==> src/rtl/bpsk_pkg.sv <==
// Shared BPSK link constants: Barker sync word, frame geometry and the
// receive-side frame-sync state encoding. Usable by transmit and receive.
package bpsk_pkg;

    localparam int                    BARKER_LEN   = 7;
    localparam logic [BARKER_LEN-1:0] BARKER_DEF   = 7'b1110010;
    localparam int                    DATA_LEN_DEF = 50;
    localparam int                    MISS_MAX_DEF = 3;

    typedef enum logic [1:0] {
        ST_SEARCH = 2'd0,
        ST_DATA   = 2'd1,
        ST_CHECK  = 2'd2
    } sync_state_t;

    // Number of window positions that agree with the sync word (0..7).
    function automatic logic [2:0] barker_matches(input logic [BARKER_LEN-1:0] win,
                                                  input logic [BARKER_LEN-1:0] sync_word);
        logic [2:0] cnt;
        cnt = '0;
        for (int i = 0; i < BARKER_LEN; i++) begin
            if (win[i] == sync_word[i]) begin
                cnt = cnt + 3'd1;
            end
        end
        return cnt;
    endfunction

endpackage

==> src/rtl/barker_corr.sv <==
// Seven-bit sliding window with combinational Barker match count. The count
// already includes the bit being accepted on the current edge.
module barker_corr
    import bpsk_pkg::*;
#(
    parameter logic [BARKER_LEN-1:0] BARKER = BARKER_DEF
) (
    input  logic       clk_sig,
    input  logic       reset_sig,
    input  logic       bit_sig,
    input  logic       vld,
    output logic [2:0] match_cnt
);

    logic [BARKER_LEN-1:0] window;
    logic [BARKER_LEN-1:0] window_nxt;

    assign window_nxt = {window[BARKER_LEN-2:0], bit_sig};
    assign match_cnt  = barker_matches(window_nxt, BARKER);

    always_ff @(posedge clk_sig or posedge reset_sig) begin
        if (reset_sig) begin
            window <= '0;
        end else if (vld) begin
            window <= window_nxt;
        end
    end

endmodule

==> src/rtl/rxd_frame_sync.sv <==
// Receive frame synchroniser: finds the Barker sync word in either carrier
// polarity, deframes coded bit pairs and flywheels through missed sync words.
module rxd_frame_sync
    import bpsk_pkg::*;
#(
    parameter logic [BARKER_LEN-1:0] BARKER   = BARKER_DEF,
    parameter int                    THRESH   = 6,
    parameter int                    DATA_LEN = DATA_LEN_DEF,
    parameter int                    MISS_MAX = MISS_MAX_DEF
) (
    input  logic        clk_sig,
    input  logic        reset_sig,
    input  logic        bit_sig,
    input  logic        bit_vld,
    output logic [1:0]  pair_sig,
    output logic        pair_vld,
    output logic        frame_start,
    output logic        lock_sig,
    output logic        inv_sig,
    output sync_state_t state_dbg
);

    localparam int BIT_W  = $clog2(DATA_LEN);
    localparam int MISS_W = $clog2(MISS_MAX + 1);

    localparam logic [BIT_W-1:0]  LAST_DATA  = BIT_W'(DATA_LEN - 1);
    localparam logic [BIT_W-1:0]  LAST_CHECK = BIT_W'(BARKER_LEN - 1);
    localparam logic [BIT_W-1:0]  BIT_ONE    = BIT_W'(1);
    localparam logic [MISS_W-1:0] MISS_LIM   = MISS_W'(MISS_MAX);
    localparam logic [MISS_W-1:0] MISS_ONE   = MISS_W'(1);
    localparam logic [2:0]        NORM_MIN   = 3'(THRESH);
    localparam logic [2:0]        INV_MAX    = 3'(BARKER_LEN - THRESH);

    sync_state_t       state, state_nxt;
    logic [BIT_W-1:0]  bit_cnt, bit_cnt_nxt;
    logic [MISS_W-1:0] miss_cnt, miss_nxt, miss_inc;
    logic              held, held_nxt;
    logic [1:0]        pair_sig_nxt;
    logic              pair_vld_nxt, frame_start_nxt, lock_nxt, inv_nxt;

    logic [2:0] match_cnt;
    logic       norm_hit, inv_hit, chk_hit, dat;

    barker_corr #(
        .BARKER (BARKER)
    ) u_corr (
        .clk_sig   (clk_sig),
        .reset_sig (reset_sig),
        .bit_sig   (bit_sig),
        .vld       (bit_vld),
        .match_cnt (match_cnt)
    );

    assign norm_hit  = (match_cnt >= NORM_MIN);
    assign inv_hit   = (match_cnt <= INV_MAX);
    // A sync check only succeeds in the polarity we locked on.
    assign chk_hit   = inv_sig ? inv_hit : norm_hit;
    assign dat       = bit_sig ^ inv_sig;
    assign miss_inc  = miss_cnt + MISS_ONE;
    assign state_dbg = state;

    always_ff @(posedge clk_sig or posedge reset_sig) begin
        if (reset_sig) begin
            state       <= ST_SEARCH;
            bit_cnt     <= '0;
            miss_cnt    <= '0;
            held        <= 1'b0;
            pair_sig    <= 2'b00;
            pair_vld    <= 1'b0;
            frame_start <= 1'b0;
            lock_sig    <= 1'b0;
            inv_sig     <= 1'b0;
        end else begin
            state       <= state_nxt;
            bit_cnt     <= bit_cnt_nxt;
            miss_cnt    <= miss_nxt;
            held        <= held_nxt;
            pair_sig    <= pair_sig_nxt;
            pair_vld    <= pair_vld_nxt;
            frame_start <= frame_start_nxt;
            lock_sig    <= lock_nxt;
            inv_sig     <= inv_nxt;
        end
    end

    always_comb begin
        state_nxt       = state;
        bit_cnt_nxt     = bit_cnt;
        miss_nxt        = miss_cnt;
        held_nxt        = held;
        pair_sig_nxt    = pair_sig;
        pair_vld_nxt    = 1'b0;
        frame_start_nxt = 1'b0;
        lock_nxt        = lock_sig;
        inv_nxt         = inv_sig;
        if (bit_vld) begin
            unique case (state)
                ST_SEARCH: begin
                    if (norm_hit || inv_hit) begin
                        state_nxt       = ST_DATA;
                        lock_nxt        = 1'b1;
                        inv_nxt         = !norm_hit;
                        bit_cnt_nxt     = '0;
                        miss_nxt        = '0;
                        held_nxt        = 1'b0;
                        frame_start_nxt = 1'b1;
                    end
                end
                ST_DATA: begin
                    // Odd-index bits complete the pair started by the held bit.
                    if (bit_cnt[0]) begin
                        pair_sig_nxt = {held, dat};
                        pair_vld_nxt = 1'b1;
                    end else begin
                        held_nxt = dat;
                    end
                    if (bit_cnt == LAST_DATA) begin
                        state_nxt   = ST_CHECK;
                        bit_cnt_nxt = '0;
                        held_nxt    = 1'b0;
                    end else begin
                        bit_cnt_nxt = bit_cnt + BIT_ONE;
                    end
                end
                ST_CHECK: begin
                    if (bit_cnt == LAST_CHECK) begin
                        bit_cnt_nxt = '0;
                        if (chk_hit) begin
                            state_nxt       = ST_DATA;
                            miss_nxt        = '0;
                            frame_start_nxt = 1'b1;
                        end else if (miss_inc == MISS_LIM) begin
                            state_nxt = ST_SEARCH;
                            miss_nxt  = '0;
                            lock_nxt  = 1'b0;
                            inv_nxt   = 1'b0;
                        end else begin
                            state_nxt = ST_DATA;
                            miss_nxt  = miss_inc;
                        end
                    end else begin
                        bit_cnt_nxt = bit_cnt + BIT_ONE;
                    end
                end
                default: begin
                    state_nxt = ST_SEARCH;
                end
            endcase
        end
    end

endmodule

==> config.mk <==
export PLATFORM = asap7
export DESIGN_NAME = rxd_frame_sync
export DESIGN_NICKNAME = d
export VERILOG_FILES = /design/src/rtl/bpsk_pkg.sv /design/src/rtl/barker_corr.sv /design/src/rtl/rxd_frame_sync.sv
export SDC_FILE = /design/constraint.sdc
export NUM_CORES = 1
export LEC_CHECK = 0
export BUFFER_PORTS_ARGS = -buffer_cell BUFx2_ASAP7_75t_R
export CORE_MARGIN = 1
export CORE_UTILIZATION = 60
export CORNER = TC
export DETAILED_ROUTE_END_ITERATION = 16
export PLACE_DENSITY = 0.81
export SETUP_SLACK_MARGIN = 15.0
export SLEW_MARGIN = 20
export SYNTH_ARGS = -nofsm -noshare
export SYNTH_HDL_FRONTEND = slang
export SYNTH_HIERARCHICAL = 1
export SYNTH_MINIMUM_KEEP_SIZE = 0
export SYNTH_SLANG_ARGS = --single-unit
==> constraint.sdc <==
# times in ps, capacitances in fF
create_clock -name clk_sig -period 520 [get_ports clk_sig]
set_input_delay 78 -clock clk_sig [delete_from_list [all_inputs] [get_ports clk_sig]]
set_output_delay 78 -clock clk_sig [all_outputs]
set_load 1 [all_outputs]
==> asap7_excerpts/config.mk <==
# Excerpt of asap7/config.mk
# The design's config.mk overrides what is set with ?=.
export DONT_USE_CELLS          = *x1p*_ASAP7* *xp*_ASAP7*
export DONT_USE_CELLS          += SDF* ICG*
export IO_PLACER_H             ?= M4
export IO_PLACER_V             ?= M5
export MIN_ROUTING_LAYER       ?= M2
export MIN_CLK_ROUTING_LAYER   ?= M4
export MAX_ROUTING_LAYER       ?= M7
==> asap7_excerpts/tech.lef <==
# Excerpt of asap7/lef/asap7_tech_1x_201209.lef
LAYER M1
  TYPE ROUTING ;
  DIRECTION VERTICAL ;
  PITCH 0.036 ;
  WIDTH 0.018 ;
END M1
LAYER M2
  TYPE ROUTING ;
  DIRECTION HORIZONTAL ;
  WIDTH 0.018 ;
  PITCH 0.045 0.036 ;
END M2
LAYER M3
  TYPE ROUTING ;
  DIRECTION VERTICAL ;
  PITCH 0.036 ;
  WIDTH 0.018 ;
END M3
LAYER M4
  TYPE ROUTING ;
  DIRECTION HORIZONTAL ;
  PITCH 0.048 ;
  WIDTH 0.024 ;
END M4
LAYER M5
  TYPE ROUTING ;
  DIRECTION VERTICAL ;
  PITCH 0.048 ;
  WIDTH 0.024 ;
END M5
LAYER M6
  TYPE ROUTING ;
  DIRECTION HORIZONTAL ;
  PITCH 0.064 ;
  WIDTH 0.032 ;
END M6
LAYER M7
  TYPE ROUTING ;
  DIRECTION VERTICAL ;
  PITCH 0.064 ;
  WIDTH 0.032 ;
  TYPE ROUTING ;
  DIRECTION VERTICAL ;
END M7
# Excerpt of asap7/lef/asap7sc7p5t_28_R_1x_220121a.lef
SITE asap7sc7p5t
  CLASS CORE ;
  SIZE 0.054 BY 0.270 ;
END asap7sc7p5t
==> asap7_excerpts/setRC.tcl <==
# Excerpt of asap7/setRC.tcl
# kohm/um and fF/um, for estimates until the routed wires are extracted.
set_layer_rc -layer M2 -resistance 4.62311E-02 -capacitance 1.84542E-01
set_layer_rc -layer M3 -resistance 3.63251E-02 -capacitance 1.53955E-01
set_layer_rc -layer M4 -resistance 2.03083E-02 -capacitance 1.89434E-01
set_layer_rc -layer M5 -resistance 1.93005E-02 -capacitance 1.71593E-01
set_layer_rc -layer M6 -resistance 1.18619E-02 -capacitance 1.76146E-01
set_layer_rc -layer M7 -resistance 1.25311E-02 -capacitance 1.47030E-01
set_wire_rc -signal -resistance 3.23151E-02 -capacitance 1.73323E-01
set_wire_rc -clock -resistance 5.13971E-02 -capacitance 1.44549E-01
==> asap7_excerpts/cells.lib <==
/* An excerpt, not the whole library; the values are those that the flow read. It holds, for a
   selection of cell families, the type with the most total area after synthesis of the first run.
   Some cells of the worst setup path after synthesis of the first run are included. Delay tables
   are given for some arcs of that path, cut to the rows and columns near its slews and loads. Where
   several tables fit an arc's edges, the slowest sets its delay; tables that set no delay on this
   path are left out. All files have the units and conditions of the first. Other cells, attributes
   and tables are omitted. */
/* asap7/lib/NLDM/asap7sc7p5t_AO_RVT_TT_nldm_211120.lib.gz */
library (asap7sc7p5t_AO_RVT_TT_nldm_211120) {
  delay_model : table_lookup;
  capacitive_load_unit (1,ff);
  leakage_power_unit : "1pW";
  time_unit : "1ps";
  voltage_unit : "1V";
  nom_temperature : 25;
  nom_voltage : 0.7;
  operating_conditions (PVT_0P7V_25C) {
    process : 1;
    temperature : 25;
    voltage : 0.7;
  }
  lu_table_template (delay_template_7x7_x1) {
    variable_1 : input_net_transition;
    variable_2 : total_output_net_capacitance;
  }
  cell (AO21x2_ASAP7_75t_R) {
    area : 0.10206;
    pin (Y) {
      direction : output;
      function : "(A1 * A2) + (B)";
      timing () {
        related_pin : "A2";
        timing_sense : positive_unate;
        timing_type : combinational;
        cell_rise (delay_template_7x7_x1) {
          index_1 ("20, 40");
          index_2 ("1.44, 2.88, 5.76");
          values ( \
            "24.8748, 28.5894, 34.9262", \
            "30.2295, 33.9394, 40.3208" \
          );
        }
      }
    }
    pin (A1) {
      direction : input;
      capacitance : 0.556339;
    }
    pin (A2) {
      direction : input;
      capacitance : 0.5718;
    }
    pin (B) {
      direction : input;
      capacitance : 0.572446;
    }
  }
}
/* asap7/lib/NLDM/asap7sc7p5t_INVBUF_RVT_TT_nldm_220122.lib.gz */
library (asap7sc7p5t_INVBUF_RVT_TT_nldm_211120) {
  lu_table_template (delay_template_7x7_x1) {
    variable_1 : input_net_transition;
    variable_2 : total_output_net_capacitance;
  }
  cell (BUFx6f_ASAP7_75t_R) {
    area : 0.1458;
    pin (Y) {
      direction : output;
      function : "A";
      timing () {
        related_pin : "A";
        timing_sense : positive_unate;
        timing_type : combinational;
        cell_rise (delay_template_7x7_x1) {
          index_1 ("10, 20");
          index_2 ("5.76, 11.52");
          values ( \
            "18.8364, 23.095", \
            "22.1322, 26.3731" \
          );
        }
      }
    }
    pin (A) {
      direction : input;
      capacitance : 1.20287;
    }
  }
}
/* asap7/lib/NLDM/asap7sc7p5t_OA_RVT_TT_nldm_211120.lib.gz */
library (asap7sc7p5t_OA_RVT_TT_nldm_211120) {
  lu_table_template (delay_template_7x7_x1) {
    variable_1 : input_net_transition;
    variable_2 : total_output_net_capacitance;
  }
  cell (OA211x2_ASAP7_75t_R) {
    area : 0.11664;
    pin (Y) {
      direction : output;
      function : "(A1 * B * C) + (A2 * B * C)";
      timing () {
        related_pin : "B";
        timing_sense : positive_unate;
        timing_type : combinational;
        when : "(A1 * !A2 * C)";
        cell_rise (delay_template_7x7_x1) {
          index_1 ("5, 10, 20");
          index_2 ("1.44, 2.88");
          values ( \
            "26.8818, 31.0281", \
            "28.1596, 32.3016", \
            "30.5514, 34.6914" \
          );
        }
      }
    }
    pin (A1) {
      direction : input;
      capacitance : 0.488092;
    }
    pin (A2) {
      direction : input;
      capacitance : 0.516908;
    }
    pin (B) {
      direction : input;
      capacitance : 0.393812;
    }
    pin (C) {
      direction : input;
      capacitance : 0.404454;
    }
  }
  cell (OAI21x1_ASAP7_75t_R) {
    area : 0.11664;
    leakage_power () {
      value : 140.085;
    }
    pin (Y) {
      direction : output;
      function : "(!A1 * !A2) + (!B)";
    }
    pin (A1) {
      direction : input;
      capacitance : 1.1124;
    }
    pin (A2) {
      direction : input;
      capacitance : 0.952497;
    }
    pin (B) {
      direction : input;
      capacitance : 1.25069;
    }
  }
}
/* asap7/lib/NLDM/asap7sc7p5t_SEQ_RVT_TT_nldm_220123.lib */
library (asap7sc7p5t_SEQ_RVT_TT_nldm_220123) {
  lu_table_template (delay_template_7x7) {
    variable_1 : input_net_transition;
    variable_2 : total_output_net_capacitance;
  }
  cell (DFFASRHQNx1_ASAP7_75t_R) {
    area : 0.37908;
    leakage_power () {
      value : 288.555;
    }
    pin (QN) {
      direction : output;
      function : "IQN";
      timing () {
        related_pin : "CLK";
        timing_sense : non_unate;
        timing_type : rising_edge;
        cell_fall (delay_template_7x7) {
          index_1 ("5, 10");
          index_2 ("2.88, 5.76");
          values ( \
            "67.2161, 80.6453", \
            "68.9454, 82.3745" \
          );
        }
      }
    }
    pin (CLK) {
      direction : input;
      capacitance : 0.462899;
    }
    pin (D) {
      direction : input;
      capacitance : 0.561679;
    }
    pin (RESETN) {
      direction : input;
      capacitance : 0.73979;
    }
    pin (SETN) {
      direction : input;
      capacitance : 1.07945;
    }
    ff (IQN,IQNN) {
      clear : "!SETN";
      clocked_on : "CLK";
      next_state : "!D";
      preset : "!RESETN";
    }
  }
}
/* asap7/lib/NLDM/asap7sc7p5t_SIMPLE_RVT_TT_nldm_211120.lib.gz */
library (asap7sc7p5t_SIMPLE_RVT_TT_nldm_211120) {
  lu_table_template (delay_template_7x7_x1) {
    variable_1 : input_net_transition;
    variable_2 : total_output_net_capacitance;
  }
  cell (AND3x1_ASAP7_75t_R) {
    area : 0.08748;
    leakage_power () {
      value : 100.76;
    }
    pin (Y) {
      direction : output;
      function : "(A * B * C)";
    }
    pin (A) {
      direction : input;
      capacitance : 0.589755;
    }
    pin (B) {
      direction : input;
      capacitance : 0.553015;
    }
    pin (C) {
      direction : input;
      capacitance : 0.55229;
    }
  }
  cell (AND5x1_ASAP7_75t_R) {
    area : 0.11664;
    pin (Y) {
      direction : output;
      function : "(A * B * C * D * E)";
      timing () {
        related_pin : "D";
        timing_sense : positive_unate;
        timing_type : combinational;
        cell_rise (delay_template_7x7_x1) {
          index_1 ("5, 10, 20");
          index_2 ("5.76, 11.52");
          values ( \
            "60.1439, 83.6733", \
            "61.2407, 84.7712", \
            "63.0427, 86.5839" \
          );
        }
      }
    }
    pin (A) {
      direction : input;
      capacitance : 0.515454;
    }
    pin (B) {
      direction : input;
      capacitance : 0.467662;
    }
    pin (C) {
      direction : input;
      capacitance : 0.466734;
    }
    pin (D) {
      direction : input;
      capacitance : 0.468173;
    }
    pin (E) {
      direction : input;
      capacitance : 0.505024;
    }
  }
  cell (NAND2x1_ASAP7_75t_R) {
    area : 0.08748;
    leakage_power () {
      value : 91.2355;
    }
    pin (Y) {
      direction : output;
      function : "(!A) + (!B)";
    }
    pin (A) {
      direction : input;
      capacitance : 0.990183;
    }
    pin (B) {
      direction : input;
      capacitance : 0.990331;
    }
  }
  cell (XNOR2x1_ASAP7_75t_R) {
    area : 0.17496;
    leakage_power () {
      value : 232.348;
    }
    pin (Y) {
      direction : output;
      function : "(A * B) + (!A * !B)";
    }
    pin (A) {
      direction : input;
      capacitance : 1.51956;
    }
    pin (B) {
      direction : input;
      capacitance : 1.51635;
    }
  }
  cell (XNOR2x2_ASAP7_75t_R) {
    area : 0.16038;
    pin (Y) {
      direction : output;
      function : "(A * B) + (!A * !B)";
      timing () {
        related_pin : "B";
        timing_sense : negative_unate;
        timing_type : combinational;
        when : "!A";
        cell_rise (delay_template_7x7_x1) {
          index_1 ("20, 40, 80");
          index_2 ("1.44, 2.88, 5.76");
          values ( \
            "32.7222, 36.0274, 42.0367", \
            "37.669, 40.9712, 46.978", \
            "44.5061, 47.8157, 53.7842" \
          );
        }
      }
    }
    pin (A) {
      direction : input;
      capacitance : 0.972655;
    }
    pin (B) {
      direction : input;
      capacitance : 0.940348;
    }
  }
}
After elaboration in Yosys (flattened, before gate mapping)
Index checks and enable logic that the tools add are counted.
Storage, ports and cells
  flip-flop bits (word level): 23
Cells by class
  magnitude comparators: 2
  reductions and logical operators: 12
  bitwise logic cells: 1
  equality and inequality tests: 11
  add/sub/neg operators: 8
  muxes and demuxes: 42
Operators with widths (number)
  two-way mux 1 bit: 19
  adder 3 x 1 -> 3 bit (second input constant): 6
  two-way mux 3 bit: 6
  two-way mux 6 bit: 3
  one-hot mux 6 bit (3 select lines): 1
  two-way mux 2 bit: 7
  AND reduction 4 bit: 3
  != test 2 bit (second input constant): 5
  one-hot mux 1 bit (2 select lines): 4
  adder 6 x 1 -> 6 bit (second input constant): 1
  == test 6 x 3 -> 1 bit (second input constant): 1
  == test 6 bit (second input constant): 1
  one-hot mux 2 bit (3 select lines): 1
  AND reduction 3 bit: 2
  AND reduction 6 bit: 1
  == test 2 bit (second input constant): 2
  one-hot mux 2 bit (2 select lines): 1
  nonzero test 2 bit: 2
  greater-or-equal comparator 3 bit (second input constant): 1
  less-or-equal comparator 3 x 1 -> 1 bit (second input constant): 1
  != test 3 bit (second input constant): 1
  nonzero test 3 bit: 1
  adder 2 x 1 -> 2 bit (second input constant): 1
  == test 2 x 1 -> 1 bit (second input constant): 1
  4 further kinds: 4

Logic depth before layout (Yosys ltp)
Gate-level depths: netlist of the first run.
  word-level depth: 19
  gate-level depth with buffers: 11
  mapped depth without buffers: 10

By module
The synthesis of the first run kept the hierarchy.
Modules (own cells, without submodules)
  rxd_frame_sync: cells an instance 103, instances 1, seq. area each 6.444 um^2, area each 14.988 um^2
  barker_corr: cells an instance 45, instances 1, seq. area each 2.274 um^2, area each 6.488 um^2

Least setup slack after synthesis of the first run
No wires, ideal clock.
  path type: register -> register
  start: reg u_corr.window[0]
  end: reg miss_cnt[0]
  data required time: 501.2 ps
  setup slack: 99.5 ps
  clock period less this slack: 420.5 ps
  setup time: 18.8 ps
  cell stages (with the launch flop): 12
  arrival time: 401.7 ps
  cell sequence: DFFASRHQNx1 XNOR2x1 XNOR2x1 XNOR2x1 XNOR2x1 AO221x2 XNOR2x2 OA21x2 OA211x2 BUFx6f AND5x1 AO21x2
Between the ends
  longest elaborated chain between the ends: 16
Ends and longest elaborated chain
  start: declaration: RTL line barker_corr.sv:15  | logic [BARKER_LEN-1:0] window;
  start signal: assignment: RTL line barker_corr.sv:25  | window <= window_nxt;
  two-way mux 3 bit (*): RTL line bpsk_pkg.sv:22  | if (win[i] == sync_word[i]) begin
  adder 3 x 1 -> 3 bit: RTL line bpsk_pkg.sv:23  | cnt = cnt + 3'd1;
  two-way mux 3 bit (*): RTL line bpsk_pkg.sv:22
  adder 3 x 1 -> 3 bit: RTL line bpsk_pkg.sv:23
  two-way mux 3 bit (*): RTL line bpsk_pkg.sv:22
  adder 3 x 1 -> 3 bit: RTL line bpsk_pkg.sv:23
  two-way mux 3 bit (*): RTL line bpsk_pkg.sv:22
  adder 3 x 1 -> 3 bit: RTL line bpsk_pkg.sv:23
  two-way mux 3 bit (*): RTL line bpsk_pkg.sv:22
  adder 3 x 1 -> 3 bit: RTL line bpsk_pkg.sv:23
  two-way mux 3 bit (*): RTL line bpsk_pkg.sv:22
  net match_cnt[2]: RTL line rxd_frame_sync.sv:41  | logic [2:0] match_cnt;
  greater-or-equal comparator 3 bit or less-or-equal comparator 3 x 1 -> 1 bit (tied branches): RTL line rxd_frame_sync.sv:54, rxd_frame_sync.sv:55
  two-way mux 1 bit: RTL line rxd_frame_sync.sv:57  | assign chk_hit = inv_sig ? inv_hit : norm_hit;
  two-way mux 2 bit: RTL line rxd_frame_sync.sv:128  | if (chk_hit) begin
  two-way mux 2 bit: RTL line rxd_frame_sync.sv:126  | if (bit_cnt == LAST_CHECK) begin
  one-hot mux 2 bit (2 select lines): RTL line rxd_frame_sync.sv:97  | unique case (state)
  end signal: assignment: RTL line rxd_frame_sync.sv:76  | miss_cnt <= miss_nxt;
  end: declaration: RTL line rxd_frame_sync.sv:36  | logic [MISS_W-1:0] miss_cnt, miss_nxt, miss_inc;
Mark *: on every way through the listed nets, which the timed path passes. The rest lies on a longest branch. The select of a mux whose other input is x is not followed.
A chain may end at the register's enable or synchronous reset.

Worst setup path after layout of the first run
  start: reg u_corr.window[3]
  end: reg miss_cnt[0]
Between the ends
  longest elaborated chain between the ends: 10
Ends and longest elaborated chain (RTL line)
  two-way mux 3 bit (*): bpsk_pkg.sv:22
  adder 3 x 1 -> 3 bit: bpsk_pkg.sv:23
  two-way mux 3 bit (*): bpsk_pkg.sv:22
  adder 3 x 1 -> 3 bit: bpsk_pkg.sv:23
  two-way mux 3 bit (*): bpsk_pkg.sv:22
  net match_cnt[2]: rxd_frame_sync.sv:41
  greater-or-equal comparator 3 bit or less-or-equal comparator 3 x 1 -> 1 bit (tied branches): rxd_frame_sync.sv:54, rxd_frame_sync.sv:55
  two-way mux 1 bit: rxd_frame_sync.sv:57
  two-way mux 2 bit: rxd_frame_sync.sv:128
  two-way mux 2 bit: rxd_frame_sync.sv:126
  one-hot mux 2 bit (2 select lines): rxd_frame_sync.sv:97
Marks and branches as above.

Use of the excerpt's cells after synthesis of the first run
Cells by type
  DFFASRHQNx1: number 23, total area 8.719 um^2
  OAI21x1: number 10, total area 1.166 um^2
  NAND2x1: number 10, total area 0.875 um^2
  XNOR2x1: number 5, total area 0.875 um^2
  AND3x1: number 9, total area 0.787 um^2
  XNOR2x2: number 4, total area 0.642 um^2
  OA211x2: number 3, total area 0.350 um^2
  AND5x1: number 2, total area 0.233 um^2
  AO21x2: number 2, total area 0.204 um^2
  BUFx6f: number 1, total area 0.146 um^2
  types not in the excerpt (28): number 79, total area 7.480 um^2
  total: number 148, total area 21.476 um^2

Cell delays on the worst setup path before layout of the first run
No wires, ideal clock.
Start of the path
  path type: register -> register
  clock arrival at the launching flip-flop: 0.0 ps
Arc by arc
  DFFASRHQNx1: pins CLK to QN, transitions rise to fall, input slew 0.0 ps, fanout 6, output load 5.08 fF, cell delay 75.8 ps, arrival at the output 75.8 ps
  XNOR2x1: pins B to Y, transitions fall to fall, input slew 52.1 ps, fanout 1, output load 1.52 fF, cell delay 33.7 ps, arrival at the output 109.4 ps
  XNOR2x1: pins B to Y, transitions fall to fall, input slew 22.3 ps, fanout 1, output load 1.52 fF, cell delay 26.0 ps, arrival at the output 135.5 ps
  XNOR2x1: pins A to Y, transitions fall to fall, input slew 18.1 ps, fanout 2, output load 2.47 fF, cell delay 27.3 ps, arrival at the output 162.8 ps
  XNOR2x1: pins B to Y, transitions fall to fall, input slew 22.2 ps, fanout 2, output load 1.31 fF, cell delay 25.3 ps, arrival at the output 188.1 ps
  AO221x2: pins B2 to Y, transitions fall to fall, input slew 17.2 ps, fanout 4, output load 3.23 fF, cell delay 42.3 ps, arrival at the output 230.4 ps
  XNOR2x2: pins B to Y, transitions fall to rise, input slew 20.8 ps, fanout 3, output load 2.23 fF, cell delay 34.7 ps, arrival at the output 265.1 ps
  OA21x2: pins A1 to Y, transitions rise to rise, input slew 16.1 ps, fanout 2, output load 0.95 fF, cell delay 23.3 ps, arrival at the output 288.5 ps
  OA211x2: pins B to Y, transitions rise to rise, input slew 10.4 ps, fanout 1, output load 1.20 fF, cell delay 27.6 ps, arrival at the output 316.1 ps
  BUFx6f: pins A to Y, transitions rise to rise, input slew 13.4 ps, fanout 7, output load 5.82 fF, cell delay 20.0 ps, arrival at the output 336.1 ps
  AND5x1: pins D to Y, transitions rise to rise, input slew 12.9 ps, fanout 2, output load 1.14 fF, cell delay 42.9 ps, arrival at the output 379.0 ps
  AO21x2: pins A2 to Y, transitions rise to rise, input slew 20.4 ps, fanout 1, output load 0.56 fF, cell delay 22.7 ps, arrival at the output 401.7 ps
End of the path
  arrival time: 401.7 ps
  data required time: 501.2 ps
  setup slack: 99.5 ps

==> results.md, run 1 <==
Floorplanning:
- The die area is 63.4 um2.
- The die is around 8.0 um tall.
- The die boundary width is approximately 8 um.
- The placeable core area is around 33 um2.
- The floorplan has 21 rows.
- The number of top-level pins is 12.
- For this configuration, the core starts out at a cell density of 63.9%.

Route:
- The detail route stage leaves a number of antenna-violating nets equal to 0.
- For this block, the via count after detailed routing is approximately 1400.
- For this block, the routed nets add up to between 300 and 400 um of wire.
- Dividing the detail-routed wire length by the instance count gives roughly 1.5 um.
- The first-pass iteration count of the detailed router is 3.
- The count of unresolved DRC violations after routing is 0.
- The average via count per standard cell is roughly 6.3.
- In this run, the number of DRC markers left after iteration 0 of detailed routing was 14.

Timing:
- The share of the clock period used by the worst path is approximately 85%.
- The final number of max-transition violations is 0.
- After routing, the total negative slack on setup checks comes to 0 ps.
- The post-route minimum period is around 440 ps.
- In this run the tightest slew margin relative to its limit is 55.5%.
- The final setup violation count is 0.
- The fmax is ~2.3 GHz.
- The worst clock skew is 4.75 ps.
- Across all setup checks in the final design, the least slack found is between 70 and 80 ps.
- For the pin with the worst max-slew slack, the measured transition is around 140 ps.
- The final hold violation count is 0.
- Setup repair after global routing left no endpoint under its margin.

Critical path:
- The required time at the endpoint of the critical path is 553 ps.
- The critical path arrival is 475 ps.
- The category of the most critical setup path is flop to flop.
- The endpoint kind of the worst setup timing path is a flop.
- The largest fanout on the critical path is 7.
- Across all register-to-register paths, the minimum setup slack is 79 ps.
- The element type at the critical path start is a flop.

Clock tree:
- The number of post-CTS setup repair buffers is 0.
- Clock tree synthesis selected as its root buffer the cell BUFx2_ASAP7_75t_R.
- After clock tree synthesis, the flow added hold-fix buffers numbering 0.
- The number of clock buffers inserted by TritonCTS is 3.
- The clock latency at the later pin of the worst-skew pair is roughly 49 ps.
- The count of instances resized after the clock tree is built is 0.
- The clock sink count is 23.
- The CTS tree is built.
- Clock-pin slew was measured on the worst setup and hold paths at about 40 ps.
- The number of levels the H-tree was split into is 1.
- The maximum count of clock buffers along a single path is 2.

Cells and area:
- The repair_antennas step left the layout with diodes totalling 0.
- The area growth from synthesis to layout is 12.2%.
- The area of the multi-input gates is 10.8 um2.
- After filler insertion, the fill cell instance count of the layout stands at 190.
- The final net count is 182.
- The flip-flop and latch area is around 8.7 um2.
- The layout cell share with drive strength beyond 1 is 26.6%.
- The utilization of the core after routing is 71.7%.
- The cell area after layout is around 24 um2.

Pwr:
- The completed layout was analyzed and its total power is ~240 uW.
- The net load switching power is approximately 96 uW.
- Combinational logic is responsible for between 40% and 50% of the overall power.
- Of the total power, registers draw 40.5%.
- For this design the static power due to leakage is around 0.015 uW.
- VDD sags by at most roughly 0.0060 V.
- The clock share of power is 12.4%.
- The internal power component is roughly 150 uW.
- In this run the power density over the cells is 10100 nW/um2.
- The switching power as a share of total power is 39.6%.

Global routing:
- The first global-routing pass estimated ~560 um of wire.
- Global routing used 7.05% of the available tracks.
- The number of global-route vias before repair is 1277.
- The largest net degree at the start of global routing is 18.
- The global-route congestion overflow total is 0.

Synthesis:
- After synthesis, the mean cell area works out to 0.145 um2.
- The number of warnings printed during yosys synthesis is 33.
- The area of the mapped netlist is ~21 um2.
- The synthesized instance count is approximately 150.

Placement:
- The placer congestion estimate is 0.486.
- The post-DP HPWL is about 260 um.
- The worst slack at placement is between 70 and 80 ps.
- After detailed placement, the total cell area comes to between 20 and 25 um2.
- In this run the tool buffered the top-level ports with 11 buffer cells.

Flow run:
- The max capacitance violation total is 0.

Status:
- The run finished with clean final reports.

Hold path:
- The min-delay analysis places its worst path in the category input port to async pin.
-- per-stage QoR --
step,std cells,hold WS [ps]
after floorplan,168,56.8
after global placement,215,58.7
after detailed placement,215,58.9
after CTS,219,30.6
after global routing,219,29.4
final,219,30.6
-- power by group through the flow --
stage	Clock [uW]	Sequential [uW]	Combinational, uW
global route	31.4	99.5	119
global placement	0	99.0	112
floorplan	0	92.1	111
CTS	30.1	97.6	114
detailed placement	0	99.6	113
finish	29.9	97.6	114
-- worst max-delay path, stage by stage (launching register included) --
cell and delay, ps:
DFFASRHQNx1_ASAP7_75t_R 91, MAJx3_ASAP7_75t_R 48, OAI21x1_ASAP7_75t_R 17, AO21x1_ASAP7_75t_R 33, NOR3x1_ASAP7_75t_R 19, AO221x2_ASAP7_75t_R 44, XNOR2x2_ASAP7_75t_R 35, OA21x2_ASAP7_75t_R 24
OA211x2_ASAP7_75t_R 41, AND5x1_ASAP7_75t_R 48, AO21x2_ASAP7_75t_R 24
-- cell type report --
type	count	area share, %
multi-input combinational	96	45.3
tie	23	4.20
clock buffer	4	1.77
sequential	23	36.4
timing repair buffer	11	3.35
inverter	20	3.78
tap	42	5.12
-- registers in the layout (all words and copies together), names as in the netlist --
name / count
bit_cnt: 6
frame_start: 1
held: 1
inv_sig: 1
lock_sig: 1
miss_cnt: 2
pair_sig: 2
pair_vld: 1
state_dbg: 2
u_corr/window: 6
-- final timing paths --
check	startpoint	endpoint	cells after the start
max	u_corr/window[3]	miss_cnt[0]	10
min	reset_sig	u_corr/window[1]	2
max reg2reg	u_corr/window[3]	miss_cnt[0]	10
min reg2reg	held	held	1
max in group asynchronous	reset_sig	miss_cnt[1]	2
min in group clk_sig	bit_sig	u_corr/window[0]	2
-- cells in the final DEF (no fill, tap or decap) --
master	instances
OAI21x1_ASAP7_75t_R	10
OA21x2_ASAP7_75t_R	7
AO21x1_ASAP7_75t_R	7
INVx2_ASAP7_75t_R	2
OA211x2_ASAP7_75t_R	3
AO32x1_ASAP7_75t_R	2
AO221x1_ASAP7_75t_R	1
AND5x1_ASAP7_75t_R	2
OAI22x1_ASAP7_75t_R	1
OR4x2_ASAP7_75t_R	1
OR4x1_ASAP7_75t_R	1
NOR3x1_ASAP7_75t_R	2
AO221x2_ASAP7_75t_R	1
AO21x2_ASAP7_75t_R	2
XNOR2x2_ASAP7_75t_R	3
AND5x2_ASAP7_75t_R	1
MAJx3_ASAP7_75t_R	2
AOI21x1_ASAP7_75t_R	2
TIEHIx1_ASAP7_75t_R	23
OR5x1_ASAP7_75t_R	1
INVx1_ASAP7_75t_R	18
NAND2x1_ASAP7_75t_R	10
OR2x4_ASAP7_75t_R	1
OR3x1_ASAP7_75t_R	4
AND3x1_ASAP7_75t_R	9
BUFx10_ASAP7_75t_R	1
NOR2x1_ASAP7_75t_R	7
AND4x1_ASAP7_75t_R	1
NOR2x2_ASAP7_75t_R	1
XNOR2x1_ASAP7_75t_R	5
AOI22x1_ASAP7_75t_R	1
AND2x2_ASAP7_75t_R	5
DFFASRHQNx1_ASAP7_75t_R	23
XOR2x2_ASAP7_75t_R	3
BUFx2_ASAP7_75t_R	14
-- layer usage --
layer | routed length (um) | GRT usage (%)
M7 | 0 | 0
M5 | 10 | 2.12
M3 | 184 | 16.3
M2 | 111 | 13.8
M6 | 0 | 0
M4 | 15 | 1.84
(Power assumes the default switching activity.)
==> run 2: changes to the inputs <==
Clock period 520 ps to 420 ps, I/O delays scaled along.
==> results.md, run 2 (synthesis results as in run 1) <==
Pwr:
- The maximum VDD drop is 0.00943 V.
- Summed over all cells, the static leakage comes to between 0.015 and 0.02 uW.
- Power comes to around 310 uW.
- Dividing total power by cell area gives a power density of 12300 nW/um2.

Critical path:
- The critical path arrival is around 440 ps.
- The critical path goes through BUFx3 > AND3x4 > OAI21x1 > OAI22x1 > NOR3x1 > AO221x2 > XNOR2x2 > OAI21x1 > OR5x1 > XOR2x2 > AND2x2.
- Along the worst path, the maximum fanout reaches 7.
- The peak per-stage delay on the critical path is 82 ps.
- The endpoint kind of the worst setup timing path is a flop.
- The slowest stage cell on the critical path is DFFASRHQNx1_ASAP7_75t_R.
- The worst register-to-register path has a depth of 11.
- Counting stages on the worst path, the most repeated cell is OAI21x1_ASAP7_75t_R.
- The cell family contributing the most delay on the critical path is simple AND/OR/NAND/NOR gates.
- The count of buffer and inverter cells on the critical path is 1.
- The worst register-to-register path ends at bit_cnt[5].
- STA puts the critical path data required time at roughly 450 ps.
- The category of the most critical setup path is flop to flop.
- The worst register-to-register path begins at u_corr/window[0].
- For flop-to-flop paths, the worst setup slack is 9 ps.
- The element type at the critical path start is a flop.

Cells and area:
- The layout-stage area growth over the synthesis result is 17.9%.
- 0 antenna diodes ended up in the layout.
- The area of the multi-input gates is roughly 11 um2.
- Excluding fillers, the count of instances in the completed layout stands at around 230.
- Leaving out fill and tap cells, the most frequent cells in the layout are DFFASRHQNx1_ASAP7_75t_R (23), TIEHIx1_ASAP7_75t_R (23), INVx1_ASAP7_75t_R (18), BUFx2_ASAP7_75t_R (14).
- The largest registers in the layout are bit_cnt x6, u_corr/window x6.
- The filler cell count is between 150 and 200.
- The layout cell share with drive strength beyond 1 is 33.2%.
- The flip-flop and latch area is approximately 8.7 um2.
- The final net count is 192.

Clock tree:
- TritonCTS built the clock tree.
- The clock reaches the later pin of the worst-skew pair after 49 ps.
- After clock tree synthesis, the clock-pin slew on the worst setup and hold paths is between 30 and 40 ps.
- The clock passes through at most 2 buffers.
- The number of levels the H-tree was split into is 1.
- CTS saw 23 sinks.
- The number of clock buffers inserted by TritonCTS is 3.
- The cell sitting at the root of the clock tree is a BUFx2_ASAP7_75t_R.
- For this design, the CTS-stage hold fixing added 0 buffers.

Timing:
- The worst hold slack across all endpoints is about 15 ps.
- The final setup violation count is 0.
- The sum of negative setup slack is 0 ps.
- At the pin with the least slew margin, the transition time is about 140 ps.
- Across the routed clock network, the largest skew measured is about 5.1 ps.
- The smallest clock period supported by the final layout is computed as between 400 and 500 ps.
- Setup repair after global routing could not meet its margin everywhere.
- The worst path uses between 90 and 100% of the clock period.
- The final worst-path setup slack is ~9.4 ps.
- The final hold violation count is 0.
- The fmax is about 2.4 GHz.
- The worst-case headroom to the max-slew limit is 55.8%.
- The final number of max-transition violations came to 0.

Hold path:
- In this run the worst hold path is classified as input port to async pin.

Route:
- The average routed wire per standard cell is approximately 1.4 um.
- The detailed router put a total of 121 um of wire on M2.
- The M4 wire length is 25 um.
- The initial detailed-routing violation count is 43.
- After detailed routing, no signal wire sits above M5.
- The first TritonRoute pass finished after 2 iterations.
- The count of nets left with antenna violations once routing finished came out at 0.
- Wire segments on M3 add up to 174 um in the final route.
- The average via count per standard cell is 6.07.
- The overall routed net length is ~330 um.
- The detailed router placed ~1400 vias in this run.
- The count of unresolved DRC violations after routing is 0.

Floorplanning:
- After floorplanning, the core was sized to cover 33.4 um2.
- The die boundary width is 7.96 um.
- In this run the count of I/O pins placed on the die edge is 12.
- In this run the vertical extent of the chip is approximately 8 um.
- For this configuration, the core starts out at a cell density of between 60% and 70%.
- The die covers ~63 um2.
- The cell row count is 21.

Global routing:
- The first-pass GRT wire length is about 570 um.
- Global routing finished with a remaining overflow of 0.
- Global routing used 7.08% of the available tracks.
- The number of global-route vias before repair came to about 1300.
- Entering global routing, the biggest net connects 18 pins.

Placement:
- The count of buffers added on input and output ports is 11.
- The cell count after placement is 220.
- The wire-length estimate of the detail-placed layout is about 260 um.
- The placer congestion estimate is 0.494.
- At the placement stage, the worst setup path has a slack of approximately 6.6 ps.

Status:
- The run finished with clean final reports.

Flow run:
- Across the run, the number of max-cap violations was 0.
## run 2: cell types whose count changed in the layout (fill, tap and decap cells not counted), sizes merged
cell | previous run | this run
BUF | 15 | 25
## run 2: per-stage QoR
step	cell area (um2)	utilization, %
3_5_place_dp	24.1	72.3
6_report	25.1	75.3
5_1_grt	25.1	75.3
4_1_cts	24.9	74.7
3_3_place_gp	24.1	72.3
2_1_floorplan	22.4	-
## run 2: worst reg2reg max path: stages (launching register included)
cell                     delay [ps]
DFFASRHQNx1_ASAP7_75t_R          82
BUFx3_ASAP7_75t_R                29
AND3x4_ASAP7_75t_R               28
OAI21x1_ASAP7_75t_R              13
OAI22x1_ASAP7_75t_R              24
NOR3x1_ASAP7_75t_R               21
AO221x2_ASAP7_75t_R              38
XNOR2x2_ASAP7_75t_R              33
OAI21x1_ASAP7_75t_R              21
OR5x1_ASAP7_75t_R                53
XOR2x2_ASAP7_75t_R               34
AND2x2_ASAP7_75t_R               19
## run 2: where the power goes
group / leakage [uW] / internal, uW / switching, uW
logic: 0.0124 / 83.1 / 68.8
registers: 0.00403 / 88.4 / 31.9
clock network: 0.000512 / 17.4 / 19.6
## run 2: worst max path at each step
| stage | endpoint | from | cells after the start | slack (ps) |
|---|---|---|---|---|
| 2_1_floorplan | bit_cnt[5] | u_corr/window[0] | 10 | 12 |
| 3_5_place_dp | bit_cnt[5] | u_corr/window[0] | 11 | 7 |
| 4_1_cts | bit_cnt[5] | u_corr/window[0] | 11 | 8 |
| 3_3_place_gp | bit_cnt[5] | u_corr/window[0] | 11 | 15 |
| 6_report | bit_cnt[5] | u_corr/window[0] | 11 | 9 |
| 5_1_grt | bit_cnt[5] | u_corr/window[0] | 11 | 1 |
## run 2: timing repair
action / CTS / global route
setup buffers: 3 / 2
pin swaps: 10 / 8
endpoints found under the setup margin: 6 / 10
gates resized for setup: 1 / 2
## run 2: area by class of cell
| class | count | share of cell area [%] |
|---|---|---|
| clock buffers | 4 | 1.68 |
| inverters | 20 | 3.60 |
| well taps | 42 | 4.87 |
| multi-input cells | 96 | 44.5 |
| repair buffers | 21 | 6.67 |
| flip-flops and latches | 23 | 34.7 |
| tie cells | 23 | 4.00 |
## run 2: routing by layer
| metal | global-route usage, % | vias up |
|---|---|---|
| M7 | 0 | - |
| M6 | 0 | 0 |
| M5 | 0.992 | 0 |
| M4 | 2.39 | 8 |
| M3 | 15.6 | 53 |
| M2 | 15.4 | 781 |
| M1 | - | 547 |
==> run 3: changes to the inputs <==
Settings changed: CELL_PAD_IN_SITES_DETAIL_PLACEMENT set to 0, CELL_PAD_IN_SITES_GLOBAL_PLACEMENT set to 1, CORE_UTILIZATION 60 to 49, PLACE_DENSITY 0.81 to not set, PLACE_DENSITY_LB_ADDON set to 0.1.
==> results.md, run 3 (synthesis results as in run 1) <==
Placement:
- The count of buffers from port buffering is 11.
- The post-DP HPWL is between 200 and 300 um.
- After detailed placement, the total cell area comes to ~24 um2.
- At the end of routability-driven placement, the weighted congestion stood at between 0.4 and 0.5.

Pwr:
- The leakage component of the power is 0.0171 uW.
- The power per unit of standard cell area is roughly 12000 nW/um2.
- The worst-case IR drop observed on VDD is 0.00229 V.

Critical path:
- The endpoint kind of the worst setup timing path is a flop.
- STA puts the critical path data required time at between 400 and 500 ps.
- The critical path arrival is approximately 440 ps.
- The length in cells of the worst reg-to-reg path is 10.
- The most critical setup path has its startpoint at u_corr/window[0].
- The setup path with the least slack is of type flop to flop.
- STA classifies the critical path startpoint as a flop.
- Along the worst path, the maximum fanout reaches 6.
- In this run the critical register-to-register path is launched from u_corr/window[0].

Timing:
- The share of the clock period used by the worst path is roughly 97%.
- The final setup violation count is 0.
- The pin slew with the least headroom to its limit is around 150 ps.
- Headroom to the max-slew limit came out at 52.2%.
- Setup repair after global routing could not meet its margin everywhere.
- The final hold violation count is 0.
- The final number of max-transition violations is 0.
- The routed design could run at a clock period as short as 408 ps.
- Static timing analysis puts the maximum clock frequency at ~2.5 GHz.
- The worst clock skew is 4.58 ps.
- After routing, the total negative slack on setup checks comes to 0 ps.

Route:
- After detailed routing, the total wire length is between 300 and 400 um.
- The initial detailed-routing violation count is 25.
- The first-pass iteration count of the detailed router is 4.
- For this run, design rule violations remaining after detail routing come to 0.
- The average via count per standard cell is around 6.0.
- The average routed wire per standard cell is approximately 1.4 um.
- The detail route stage leaves a number of antenna-violating nets equal to 0.
- The total number of vias is between 1000 and 1500.

Clock tree:
- CTS built an H-tree with a depth of 1.
- After clock tree synthesis, the flow added hold-fix buffers numbering 0.
- The cell at the root of the clock tree is BUFx2_ASAP7_75t_R.
- The clock latency at the later pin of the worst-skew pair is slightly below 50 ps.
- In this run the deepest clock path goes through 2 buffers.
- The number of clock buffers inserted by TritonCTS is 3.
- The clock sink count is 23.
- Clock-pin slew was measured on the worst setup and hold paths at between 40 and 50 ps.
- The CTS tree is built.

Cells and area:
- The layout-stage area growth over the synthesis result is 19.5%.
- The largest registers in the layout are bit_cnt x6, u_corr/window x6.
- The flip-flop and latch area is approximately 8.7 um2.
- The cell area after layout is 25.5 um2.
- The layout cell share with drive strength beyond 1 is around a third.
- 0 antenna diodes ended up in the layout.
- In the layout the commonest cells are DFFASRHQNx1_ASAP7_75t_R (23), TIEHIx1_ASAP7_75t_R (23), INVx1_ASAP7_75t_R (18), BUFx2_ASAP7_75t_R (14), BUFx3_ASAP7_75t_R (12).
- In the final layout, the multi-input gates occupy between 10 and 15 um2.
- The utilization of the core after routing is roughly 60%.
- After filler insertion, the fill cell instance count of the layout stands at between 200 and 300.
- The final layout contains between 150 and 200 nets.

Floorplanning:
- The number of top-level pins is 12.
- The die covers about 74 um2.
- In this run the vertical extent of the chip is between 8 and 9 um.
- For this configuration, the core starts out at a cell density of 50.3%.
- In this run the standard cell core region covers 42.3 um2.
- The floorplan has 24 rows.
- The die is roughly 8.6 um wide.

Global routing:
- Global routing consumed, over all layers together, 6.01% of the routing resources.
- For this run the aggregate overflow at the end of global routing stands at 0.
- The first-pass GRT wire length is about 580 um.
- Entering global routing, the biggest net connects 18 pins.
- The number of global-route vias before repair is 1310.

Hold path:
- The classification of the worst-slack hold path is input port to async pin.

Status:
- The flow ran to the end, and the final reports show no timing, DRC or antenna violations.

Flow run:
- The max capacitance violation total is 0.
==> run 3: cell count changes in the layout (fill, tap and decap cells not counted), sizes merged <==
cell,previous run,this run
BUF,25,27
==> run 3: power by group <==
| part | switching [uW] | leakage [uW] | internal, uW |
|---|---|---|---|
| clock network | 20.1 | 0.000512 | 17.4 |
| logic | 69.4 | 0.0125 | 83.1 |
| registers | 31.3 | 0.00403 | 88.4 |
| total | 121 | 0.0171 | 189 |
==> run 3: per-stage QoR <==
stage	std cells	total power, uW	hold WS, ps	setup WS [ps]
after detailed placement	226	268	59.6	7.94
after global placement	226	266	58.5	12.9
final	237	310	15.0	12.3
after floorplan	168	253	54.5	11.7
after global routing	237	321	13.9	1.31
after CTS	235	310	14.8	13.3
==> run 3: repair_timing <==
item / CTS / global route
setup buffers: 5 / 2
gates resized for setup: 1 / 1
setup endpoints to repair: 7 / 9
pin swaps: 12 / 5
gates cloned: 0 / 0
==> run 3: worst paths after layout <==
kind,endpoint,slack [ps]
hold reg to reg,held,57
setup / recovery,bit_cnt[5],12
setup reg to reg,bit_cnt[5],12
hold / removal,u_corr/window[3],15
min in group clk_sig,u_corr/window[0],41
max in group asynchronous,state_dbg[0],344
==> run 3: critical path: stages (launching register included) <==
cell                     delay, ps
DFFASRHQNx1_ASAP7_75t_R         84
XNOR2x1_ASAP7_75t_R             33
XNOR2x1_ASAP7_75t_R             27
XNOR2x1_ASAP7_75t_R             28
MAJx3_ASAP7_75t_R               35
XNOR2x1_ASAP7_75t_R             25
XNOR2x2_ASAP7_75t_R             35
OAI21x1_ASAP7_75t_R             19
OR5x1_ASAP7_75t_R               52
XOR2x2_ASAP7_75t_R              34
AND2x2_ASAP7_75t_R              19
==> run 3: layout make-up <==
class / instances / area share (%)
repair buffers: 23 / 7.27
well taps: 48 / 5.50
tie cells: 23 / 3.95
clock buffers: 4 / 1.66
multi-input cells: 96 / 43.8
inverters: 20 / 3.55
flip-flops and latches: 23 / 34.2
==> run 3: layer usage <==
metal	track usage (%)	routed length [um]	up-vias
M3	13.3	187	52
M5	1.90	6	0
M7	0	0	-
M1	-	-	553
M4	1.37	19	9
M2	12.3	126	797
M6	0	0	0
